### config.mk
export PLATFORM = ihp-sg13g2
export DESIGN_NAME = gbt_rx_link
export DESIGN_NICKNAME = d
export VERILOG_FILES = /design/src/rtl/gbt_link_pkg.sv /design/src/rtl/reset_sync_n.sv /design/src/rtl/gbt_rx_link.sv
export SDC_FILE = /design/constraint.sdc
export NUM_CORES = 1
export LEC_CHECK = 0
export BUFFER_PORTS_ARGS = -buffer_cell sg13g2_buf_1
export CORE_MARGIN = 24
export CORE_UTILIZATION = 55
export DETAILED_ROUTE_END_ITERATION = 6
export PLACE_DENSITY_LB_ADDON = 0.15
export RECOVER_POWER = 50
export SETUP_SLACK_MARGIN = 0.1
export SYNTH_ARGS = -nofsm -noshare
export SYNTH_HDL_FRONTEND = slang
export SYNTH_SLANG_ARGS = --single-unit
### constraint.sdc
create_clock -name ttc_clk_40_i -period 3.5 [get_ports ttc_clk_40_i]
set_input_delay 0.7 -clock ttc_clk_40_i [delete_from_list [all_inputs] [get_ports ttc_clk_40_i]]
set_output_delay 0.7 -clock ttc_clk_40_i [all_outputs]
set_load 0.03 [all_outputs]
### src/rtl/gbt_link_pkg.sv
// Shared definitions for the GBT slow-control link (RX decoder and TX packer).
package gbt_link_pkg;

    // Default payload of the packet trailer frame
    localparam logic [11:0] FRAME_END_DEFAULT = 12'hABC;

    // Default payload[11:8] tag that marks a start frame
    localparam logic [3:0]  START_TAG_DEFAULT = 4'hC;

    // Frame field positions inside a 16-bit GBT e-link word
    localparam int TTC_MSB     = 15;
    localparam int TTC_LSB     = 12;
    localparam int PAYLOAD_MSB = 11;
    localparam int PAYLOAD_LSB = 0;
    localparam int PAYLOAD_W   = PAYLOAD_MSB - PAYLOAD_LSB + 1;

    // Packet framing states, one frame per state
    typedef enum logic [1:0] {
        IDLE  = 2'd0,
        D1    = 2'd1,
        D2    = 2'd2,
        TRAIL = 2'd3
    } link_state_e;

    // True when a payload carries the start tag in its top nibble
    function automatic logic is_start_frame(input logic [PAYLOAD_W-1:0] payload,
                                            input logic [3:0]           tag);
        return payload[11:8] == tag;
    endfunction

endpackage

### src/rtl/reset_sync_n.sv
// Active-low reset synchroniser: asserts asynchronously, releases after two clock edges.
module reset_sync_n (
    input  logic clk_i,
    input  logic rst_n_i,
    output logic rst_n_o
);

    logic [1:0] sync_q;
    logic [1:0] sync_d;

    // Shift a constant one through the chain so release lines up with the clock
    always_comb begin
        sync_d = {sync_q[0], 1'b1};
    end

    // Chain clears immediately whenever the raw reset is asserted
    always_ff @(posedge clk_i or negedge rst_n_i) begin
        if (!rst_n_i) begin
            sync_q <= 2'b00;
        end else begin
            sync_q <= sync_d;
        end
    end

    assign rst_n_o = sync_q[1];

endmodule

### src/rtl/gbt_rx_link.sv
// Receive-side GBT link decoder: reassembles 4-frame slow-control packets into 32-bit requests.
module gbt_rx_link
    import gbt_link_pkg::*;
#(
    parameter logic [11:0] FRAME_END = FRAME_END_DEFAULT,
    parameter logic [3:0]  START_TAG = START_TAG_DEFAULT
) (
    input  logic        ttc_clk_40_i,
    input  logic        reset_n_i,
    input  logic [15:0] gbt_rx_data_i,
    output logic        req_en_o,
    output logic [31:0] req_data_o
);

    logic                 rst_n;
    logic [PAYLOAD_W-1:0] payload;
    logic                 unused_ttc;

    link_state_e          state_q, state_d;
    logic [31:0]          shadow_q, shadow_d;
    logic                 req_en_q, req_en_d;
    logic [31:0]          req_data_q, req_data_d;

    reset_sync_n u_reset_sync (
        .clk_i   (ttc_clk_40_i),
        .rst_n_i (reset_n_i),
        .rst_n_o (rst_n)
    );

    assign payload    = gbt_rx_data_i[PAYLOAD_MSB:PAYLOAD_LSB];
    assign unused_ttc = ^gbt_rx_data_i[TTC_MSB:TTC_LSB];

    // Framing FSM; a failed trailer is re-examined as a possible start frame
    always_comb begin
        state_d    = state_q;
        shadow_d   = shadow_q;
        req_en_d   = 1'b0;
        req_data_d = req_data_q;
        unique case (state_q)
            IDLE: begin
                if (is_start_frame(payload, START_TAG)) begin
                    shadow_d[31:24] = payload[7:0];
                    state_d         = D1;
                end
            end
            D1: begin
                shadow_d[23:12] = payload;
                state_d         = D2;
            end
            D2: begin
                shadow_d[11:0] = payload;
                state_d        = TRAIL;
            end
            TRAIL: begin
                if (payload == FRAME_END) begin
                    req_en_d   = 1'b1;
                    req_data_d = shadow_q;
                    state_d    = IDLE;
                end else if (is_start_frame(payload, START_TAG)) begin
                    shadow_d[31:24] = payload[7:0];
                    state_d         = D1;
                end else begin
                    state_d = IDLE;
                end
            end
            default: begin
                state_d = IDLE;
            end
        endcase
    end

    // State, shadow and output registers; reset discards any partial packet
    always_ff @(posedge ttc_clk_40_i or negedge rst_n) begin
        if (!rst_n) begin
            state_q    <= IDLE;
            shadow_q   <= 32'h0;
            req_en_q   <= 1'b0;
            req_data_q <= 32'h0;
        end else begin
            state_q    <= state_d;
            shadow_q   <= shadow_d;
            req_en_q   <= req_en_d;
            req_data_q <= req_data_d;
        end
    end

    assign req_en_o   = req_en_q;
    assign req_data_o = req_data_q;

endmodule

==> metrics.csv, run 1 <==
metric,value,unit
grt_overflow,0,
final_hold_viol_count,0,
synth_cell_type_count,18,
fmax,615,MHz
drive_gt1_share,8.94,%
cts_buffers,17,
netlist_area,4900,sq um
syn_nets,180,
start_util,57.4,%
antenna_found_initial,0,
grt_max_degree,17,
worstMarginPinSlew,0.260,ns
grt_pass1_vias,1714,
postSynthCellCount,162,
dr_wl_metal4,50,um
crit_chain,buf_1 -> or4_1 -> or4_1 -> buf_1 -> buf_1 -> mux2_1,
worstHoldPathCells,0,
p_per_area,391,nW/um^2
grt_usage,5.53,%
drc,0,
max-vdd-ir-drop,3.39,mV
numClockSinks,69,
finalCriticalPeriod,1.63,ns
rsz0062_at_grt,false,
port_buffers,46,
seq_area,3380,sq um
fill_cells,384,
routed_wl,7560,um
power.leakage,223,nW
wire_per_inst,30.7,um
postCtsSetupBuffers,0,
tap_cells,0,
hpwl,5790,um
crit_end,req_data_o[25],
cp_slowest_cell,or4_1,
hold_buffers,0,
htree_levels,4,
drv_fanout,1,
end_kind,flop,
ys_seq_area_share,68.9,%
cp_num_buf_inv,3,
crit_top_cell,buf_1,
max_stage_delay,0.25,ns
setup_viol,0,
die_y,142,um
fin_crit_sh,46.4,%
path_class,primary input to flop,
core.rowCount,24,
pin_count,51,
place_ws,1.52,ns
drt_pass1_iterations,4,
startpoint_type,primary input,
synthToLayoutAreaGrowth,14.6,%
violations,max-fanout violations,
fin_nets,255,
cts-root-buf,buf_4,
vias,1487,
hold_path_class,flop to flop,
cts_tree,built,
fin_setup_tns,0,ns
dieArea,20300,sq um
cp-startpoint,gbt_rx_data_i[6],
ys_warn_count,1,
reg2reg_from,state_q[0],
rr_worst_depth,5,
slew_headroom,89.6,%
crit_fanout,8,
postSynthAreaPerCell,30.3,sq um
metal2_length,4230,um
die_width,142,um
gp_congestion,0.482,
drt_iter0_drc,79,
status,finished with violations,
slew_violations,0,
crit_cells,6,
r2r_slack,2.30,ns
via_per_inst,6.04,
ant_nets,0,
yosys_register_bits,69,
skew,0.00442,ns
multiInputGateArea,1290,sq um
cts_resized,0,
r2r-end,req_data_o[25],
antennaDiodeCount,0,
clk_latency,0.33,ns
fin_ws,1.87,ns
grt_pass1_wl,11700,um
core_area,8530,sq um
cp_data_required_time,3.71,ns
critPathTopFamily,buffers and inverters,
dr_wl_metal3,3280,um
cts_max_path_buffers,2,
maxCapViolCount,0,
worstPathArrival,1.84,ns
path_clk_slew,0.03,ns
==> per-stage QoR <==
stage,utilization [%],cells,cell area (sq um),total power [mW],hold slack (ns)
6_report,65.8,246,5620,2.20,0.193
5_1_grt,65.8,246,5620,2.29,0.203
4_1_cts,65.8,246,5620,2.21,0.193
3_5_place_dp,60.5,218,5170,1.64,0.184
3_3_place_gp,60.5,218,5170,1.62,0.185
2_1_floorplan,-,162,4900,1.58,0.184
==> cells in the mapped netlist <==
cell	count	area (sq um)
mux2_1	56	1020
o21ai_1	5	45.4
inv_1	2	10.9
mux2_2	4	79.8
dfrbpq_1	69	3380
nand2b_1	4	36.3
buf_16	3	136
or4_1	2	29.0
nand2_1	5	36.3
inv_4	1	10.9
tiehi	1	7.26
nand4_1	2	21.8
buf_1	2	14.5
buf_8	1	23.6
and2_1	1	9.07
buf_2	2	18.1
buf_4	1	14.5
or3_1	1	12.7
==> report_power, final <==
part / internal [mW] / total, mW / switching [mW]
clock network: 0.353 / 0.564 / 0.211
registers: 1.34 / 1.40 / 0.0683
logic: 0.140 / 0.230 / 0.0898
total: 1.83 / 2.20 / 0.369
==> state kept, by name, indices dropped and copies added (netlist names) <==
signal               count
req_data_o              32
req_en_o                 1
state_q                  2
u_reset_sync.sync_q      2
shadow_q                32
==> cell families after synthesis <==
| family | count (synthesis) | share of synthesized area (%) |
|---|---|---|
| muxes | 60 | 22.4 |
| other | 1 | 0.148 |
| DFF | 69 | 68.9 |
| and+or+nand+nor | 15 | 2.96 |
| buffers and inverters | 12 | 4.66 |
| AOI/OAI and AO/OA | 5 | 0.925 |
==> worst min-delay path by stage <==
stage                      startpoint                      to  slack (ns)
6_report       u_reset_sync.sync_q[0]  u_reset_sync.sync_q[1]        0.19
5_1_grt        u_reset_sync.sync_q[0]  u_reset_sync.sync_q[1]        0.20
4_1_cts        u_reset_sync.sync_q[0]  u_reset_sync.sync_q[1]        0.19
3_5_place_dp   u_reset_sync.sync_q[0]  u_reset_sync.sync_q[1]        0.18
3_3_place_gp   u_reset_sync.sync_q[0]  u_reset_sync.sync_q[1]        0.19
2_1_floorplan  u_reset_sync.sync_q[0]  u_reset_sync.sync_q[1]        0.18
==> layout by cell type (no fill, tap or decap) <==
cell type,synthesis,layout
o21ai_1,5,5
nand4_1,2,2
buf_1,2,65
nand2_1,5,5
tiehi,1,1
buf_8,1,16
mux2_1,56,56
buf_4,1,1
inv_1,2,13
mux2_2,4,4
or3_1,1,1
and2_1,1,1
dfrbpq_1,69,69
nand2b_1,4,4
inv_4,1,1
or4_1,2,2
==> worst reg2reg max path, stage by stage, from the launching register on <==
cell and delay, ns:
dfrbpq_1 0.20, nand4_1 0.11, or4_1 0.21, buf_1 0.17, buf_1 0.21, mux2_1 0.18
==> metal layers <==
layer | up-vias | global-route usage [%] | part of all wire (%)
Metal1 | 788 | - | -
Metal2 | 691 | 14.3 | 56
Metal3 | 8 | 8.46 | 43
Metal4 | 0 | 0 | 0.66
Metal5 | - | 0 | 0
==> area by class of cell <==
type                       count  area share [%]
clock buffer                  17            6.97
multi-input combinational     80            22.9
tie                            1           0.129
sequential                    69            60.2
timing repair buffer          65            8.40
inverter                       3           0.387
clock inverter                11            1.07
(Power assumes the default switching activity.)
==> run 2, diff against run 1 <==
--- a/config.mk
+++ b/config.mk
@@ -5,6 +5,7 @@
 export SDC_FILE = /design/constraint.sdc
 export NUM_CORES = 1
 export LEC_CHECK = 0
+export ABC_AREA = 1
 export BUFFER_PORTS_ARGS = -buffer_cell sg13g2_buf_1
 export CORE_MARGIN = 24
 export CORE_UTILIZATION = 55
==> constraint.sdc (replaced) <==
create_clock -name ttc_clk_40_i -period 1.6 [get_ports ttc_clk_40_i]
set_input_delay 0.32 -clock ttc_clk_40_i [delete_from_list [all_inputs] [get_ports ttc_clk_40_i]]
set_output_delay 0.32 -clock ttc_clk_40_i [all_outputs]
set_load 0.03 [all_outputs]
==> metrics.csv, run 2 <==
metric,value,unit,change
hold_path_class,primary input to asynchronous set/reset pin,,was flop to flop
fin_crit_sh,73.2,%,
via_per_inst,5.47,,was 6.04
fmax,853,MHz,
numClockSinks,69,,unchanged
end_kind,flop,,unchanged
postSynthAreaPerCell,17.6,sq um,was 30.3 sq um
synth_flop_cell,dfrbpq_1,,unchanged
cts_max_path_buffers,2,,unchanged
violations,max-fanout violations,,unchanged
cts_buffers,17,,unchanged
slew_violations,0,,unchanged
die_width,144,um,was 142 um
grt_usage,6.15,%,was 5.53%
cts_resized,0,,unchanged
p_per_area,789,nW/um^2,was 391 nW/um^2
reg2reg_from,state_q[0],,unchanged
mostFrequentLayoutCells,"117 x nand2_1, 82 x buf_1, 69 x dfrbpq_1",,"was 69 x dfrbpq_1, 65 x buf_1, 56 x mux2_1"
max-vdd-ir-drop,6.10,mV,was 3.39 mV
yosys_register_bits,69,,unchanged
vias,2115,,was 1487
tap_cells,0,,unchanged
port_buffers,46,,unchanged
postCtsSetupBuffers,0,,unchanged
grt_overflow,0,,unchanged
core_area,8710,sq um,was 8530 sq um
drt_iter0_drc,121,,was 79
r2r-end,req_data_o[26],,was req_data_o[25]
drv_fanout,1,,unchanged
worstMarginPinSlew,0.227,ns,was 0.260 ns
clk_latency,0.33,ns,about the same
wire_per_inst,23.3,um,was 30.7 um
setup_viol,0,,unchanged
r2r_slack,0.43,ns,was 2.30 ns
core.rowCount,24,,unchanged
cp-startpoint,state_q[0],,was gbt_rx_data_i[6]
place_inst,359,,was 218
dieArea,20800,sq um,was 20300 sq um
final_hold_viol_count,0,,unchanged
syn_nets,307,,was 180
startpoint_type,flop,,was primary input
ant_nets,0,,unchanged
cp_data_required_time,1.80,ns,was 3.71 ns
yosysMostFrequentCell,nand2_1,,was dfrbpq_1
grt_pass1_vias,2230,,was 1714
synth_top_area_cell,dfrbpq_1,,unchanged
power.leakage,194,nW,was 223 nW
htree_levels,4,,unchanged
netlist_area,5100,sq um,was 4900 sq um
yosysTopAreaCellShare,66.3,%,was 68.9%
postSynthCellCount,289,,was 162
antennaDiodeCount,0,,unchanged
drive_gt1_share,5.94,%,was 8.94%
rr_worst_depth,6,,was 5
fin_setup_tns,0,ns,unchanged
layout_commonest_cell,nand2_1,,was dfrbpq_1
routed_wl,9000,um,was 7560 um
fin_ws,0.428,ns,was 1.87 ns
synth.area.top_cells,"dfrbpq_1 66%, nand2_1 17%, nand3_1 7.1%",,"was dfrbpq_1 69%, mux2_1 21%, buf_16 2.8%"
fin_cells,387,,was 246
finalCriticalPeriod,1.17,ns,
synthTopCellsByCount,"117 x nand2_1, 69 x dfrbpq_1, 40 x nand3_1, 24 x o21ai_1, 18 x inv_1",,"was 69 x dfrbpq_1, 56 x mux2_1, 5 x nand2_1, 5 x o21ai_1"
gp_congestion,0.477,,was 0.482
cts_tree,built,,unchanged
status,finished with violations,,unchanged
hpwl,6980,um,was 5790 um
fin_nets,396,,was 255
ys_seq_area_share,66.3,%,was 68.9%
ys_warn_count,1,,unchanged
antenna_found_initial,0,,unchanged
slew_headroom,90.9,%,was 89.6%
path_class,flop to flop,,was primary input to flop
place_ws,0.177,ns,was 1.52 ns
synth_cell_type_count,12,,was 18
path_clk_slew,0.03,ns,about the same
worstPathArrival,1.38,ns,was 1.84 ns
pin_count,51,,unchanged
drt_pass1_iterations,6,,was 4
synthToLayoutAreaGrowth,18.9,%,was 14.6%
start_util,58.6,%,was 57.4%
drc,0,,unchanged
grt_max_degree,17,,unchanged
cts-root-buf,buf_4,,unchanged
rsz0062_at_grt,false,,unchanged
die_y,144,um,was 142 um
skew,0.00658,ns,was 0.00442 ns
grt_pass1_wl,14400,um,was 11700 um
maxCapViolCount,0,,unchanged
hold_buffers,0,,unchanged
crit_fanout,8,,unchanged
==> run 2: cell types whose count changed after synthesis, sizes merged, moves of 3 or more <==
| cell | before | now |
|---|---|---|
| inv | 3 | 18 |
| o21ai | 5 | 24 |
| buf | 9 | 13 |
| mux2 | 60 | 0 |
| nand2b | 4 | 0 |
| nor2 | 0 | 3 |
| nand3 | 0 | 40 |
| nand2 | 5 | 119 |
==> run 2: area by class of cell <==
| cell class | instances | area [sq um] |
|---|---|---|
| clock inverters | 11 | 59.9 |
| flip-flops and latches | 69 | 3380 |
| multi-input cells | 188 | 1510 |
| tie cells | 1 | 7.26 |
| inverters | 18 | 98.0 |
| fillers | 437 | 2640 |
| clock buffers | 17 | 392 |
| repair buffers | 83 | 619 |
==> run 2: metal layers <==
| metal | up-vias | track usage, % | wire [um] | part of all wire, % |
|---|---|---|---|---|
| Metal1 | 1165 | - | - | - |
| Metal2 | 924 | 14.8 | 4790 | 53 |
| Metal3 | 24 | 10.3 | 4060 | 45 |
| Metal4 | 2 | 0 | 140 | 1.6 |
| Metal5 | - | 0 | 6 | 0.067 |
==> run 2: how the worst max path moves through the flow <==
stage / to / slack [ns] / cells past startpoint
floorplan: req_data_o[10] / 0.55 / 7
CTS: req_data_o[26] / 0.44 / 6
detailed placement: req_data_o[26] / 0.18 / 8
global route: req_data_o[26] / 0.31 / 6
finish: req_data_o[26] / 0.43 / 6
global placement: req_data_o[25] / 0.22 / 8
==> run 2: worst max-delay path: stages (launching register included) <==
cell	delay, ns
dfrbpq_1	0.19
nand2_1	0.09
nor3_2	0.13
buf_1	0.21
buf_1	0.22
nand3_1	0.12
nand2_1	0.07
==> run 2: kinds of logic after synthesis <==
group                  after synthesis  synth area share [%]
other                                1                 0.142
AND/OR/NAND/NOR                    164                  25.3
buffers and inverters               31                  3.98
AO/OA/AOI/OAI                       24                  4.27
flip-flops                          69                  66.3
==> run 2: stage by stage <==
step | utilization, % | area [sq um] | hold WS (ns) | power [mW]
floorplan | - | 5100 | 0.184 | 3.37
global placement | 64.5 | 5620 | 0.187 | 3.52
detailed placement | 64.5 | 5620 | 0.188 | 3.55
CTS | 69.7 | 6070 | 0.167 | 4.80
global route | 69.6 | 6070 | 0.148 | 4.97
finish | 69.6 | 6070 | 0.172 | 4.78
==> run 2: power breakdown <==
part | internal (mW) | total [mW] | switching (mW)
clock | 0.773 | 1.25 | 0.477
sequential | 2.90 | 3.04 | 0.135
combinational | 0.170 | 0.497 | 0.327
total | 3.85 | 4.78 | 0.939
==> run 3, diff against run 2 <==
--- a/config.mk
+++ b/config.mk
@@ -8,7 +8,7 @@
 export ABC_AREA = 1
 export BUFFER_PORTS_ARGS = -buffer_cell sg13g2_buf_1
 export CORE_MARGIN = 24
-export CORE_UTILIZATION = 55
+export CORE_UTILIZATION = 50
 export DETAILED_ROUTE_END_ITERATION = 6
 export PLACE_DENSITY_LB_ADDON = 0.15
 export RECOVER_POWER = 50
==> constraint.sdc (replaced) <==
create_clock -name ttc_clk_40_i -period 0.97 [get_ports ttc_clk_40_i]
set_input_delay 0.194 -clock ttc_clk_40_i [delete_from_list [all_inputs] [get_ports ttc_clk_40_i]]
set_output_delay 0.194 -clock ttc_clk_40_i [all_outputs]
set_load 0.03 [all_outputs]
==> metrics.csv, run 3 (synthesized netlist as in run 2, its figures left out) <==
metric,value,unit,change
status,finished with violations,,unchanged
violations,max-fanout violations,,unchanged
vias,2344,,was 2115
cp-startpoint,state_q[1],,was state_q[0]
fill_cells,392,,was 437
rsz0062_at_grt,true,,was false
place_ws,-0.165,ns,was 0.177 ns
reg2reg_from,state_q[1],,was state_q[0]
setup_viol,0,,unchanged
drc,0,,unchanged
r2r-end,req_data_o[23],,was req_data_o[26]
fin_setup_tns,0,ns,unchanged
synthToLayoutAreaGrowth,49.2,%,was 18.9%
startpoint_type,flop,,unchanged
tap_cells,0,,unchanged
port_buffers,46,,unchanged
start_util,51.5,%,was 58.6%
pin_count,51,,unchanged
dieArea,22200,sq um,was 20800 sq um
core_area,9910,sq um,was 8710 sq um
cts_tree,built,,unchanged
cts_max_path_buffers,2,,unchanged
cts_buffers,17,,unchanged
worstMarginPinSlew,0.208,ns,was 0.227 ns
die_y,149,um,was 144 um
finalCriticalPeriod,0.948,ns,was 1.17 ns
wire_per_inst,23.8,um,was 23.3 um
max-vdd-ir-drop,9.43,mV,was 6.10 mV
numClockSinks,69,,unchanged
fin_crit_sh,97.7,%,was 73.2%
gp_congestion,0.504,,was 0.477
hold_path_class,primary input to asynchronous set/reset pin,,unchanged
via_per_inst,5.50,,was 5.47
end_kind,flop,,unchanged
core.rowCount,26,,was 24
whs,0.0411,ns,was 0.172 ns
routed_wl,10100,um,was 9000 um
multiInputGateArea,1700,sq um,was 1510 sq um
fin_nets,435,,was 396
rr_worst_depth,7,,was 6
htree_levels,4,,unchanged
p_per_area,1110,nW/um^2,was 789 nW/um^2
grt_pass1_wl,15100,um,was 14400 um
cp_data_required_time,1.19,ns,was 1.80 ns
ant_nets,0,,unchanged
fmax,1060,MHz,was 853 MHz
antenna_found_initial,0,,unchanged
r2r_slack,0.02,ns,was 0.43 ns
slew_headroom,91.7,%,was 90.9%
hold_buffers,0,,unchanged
post-route-cell-area,7610,sq um,was 6070 sq um
drt_pass1_iterations,4,,was 6
grt_overflow,0,,unchanged
crit_fanout,8,,unchanged
mostFrequentLayoutCells,"64 x nand2_1, 61 x buf_8, 55 x nand2_2",,"was 117 x nand2_1, 82 x buf_1, 69 x dfrbpq_1"
drive_gt1_share,42.0,%,was 5.94%
drv_fanout,1,,unchanged
drt_iter0_drc,68,,was 121
fin_ws,0.0222,ns,was 0.428 ns
clk_latency,0.34,ns,was 0.33 ns
grt_pass1_vias,2435,,was 2230
slew_violations,0,,unchanged
path_clk_slew,0.03,ns,about the same
power.leakage,225,nW,was 194 nW
cts-root-buf,buf_4,,unchanged
grt_max_degree,17,,unchanged
skew,0.00653,ns,was 0.00658 ns
die_width,149,um,was 144 um
dpl_cell_area,6110,sq um,was 5620 sq um
layout_commonest_cell,nand2_1,,unchanged
hpwl,7260,um,was 6980 um
path_class,flop to flop,,unchanged
worstPathArrival,1.16,ns,was 1.38 ns
seq_area,3430,sq um,was 3380 sq um
final_hold_viol_count,0,,unchanged
antennaDiodeCount,0,,unchanged
grt_usage,6.26,%,was 6.15%
maxCapViolCount,0,,unchanged
==> run 3: changes by cell type in the layout (fill, tap and decap cells not counted), moves of 5 or more <==
cell	delta
buf_1	-30
buf_16	+5
buf_2	+16
buf_8	+44
dfrbpq_1	-30
dfrbpq_2	+30
nand2_1	-53
nand2_2	+53
==> run 3: worst max-delay path, cell delays in order (launching register included) <==
cell and delay (ns):
dfrbpq_2 0.19, nand2_2 0.06, nor3_2 0.17, buf_2 0.13, buf_8 0.08, buf_16 0.07, nand3_1 0.08, nand2_1 0.05
==> run 3: worst max-delay path by stage <==
| stage | to | depth (start not counted) | slack, ns |
|---|---|---|---|
| floorplan | req_data_o[0] | 0 | 0.02 |
| global placement | req_data_o[12] | 8 | -0.13 |
| detailed placement | req_data_o[19] | 8 | -0.17 |
| CTS | req_data_o[6] | 6 | 0.04 |
| global route | req_data_o[29] | 7 | -0.04 |
| finish | req_data_o[23] | 7 | 0.02 |
==> run 3: what timing repair did <==
action	in CTS	in global routing
pin swaps	6	17
gates resized for setup	47	152
cloned	0	0
setup buffers	3	9
endpoints found under the setup margin	77	83
==> run 3: layout make-up <==
cell class	instances	area share, %
clock buffer	17	5.15
clock inverter	11	0.787
timing repair buffer	122	24.6
inverter	18	1.93
sequential	69	45.1
multi-input combinational	188	22.4
tie	1	0.0954
==> run 3: through the flow <==
stage                     power (mW)  utilization [%]  std cells
after floorplan                 5.57                -        289
after global placement          5.94             61.7        386
after detailed placement        5.99             61.7        386
after CTS                       8.13             68.3        417
after global routing            8.79             76.8        426
final                           8.43             76.8        426
==> run 3: metal layers <==
metal	track usage, %	routed length, um
Metal2	16.1	5830
Metal3	9.63	4060
Metal4	0	233
Metal5	0	6
==> run 3: power breakdown <==
part	internal (mW)	total [mW]	switching (mW)
Clock	1.28	2.06	0.785
Combinational	0.627	1.30	0.677
Sequential	4.80	5.06	0.260
Total	6.71	8.43	1.72
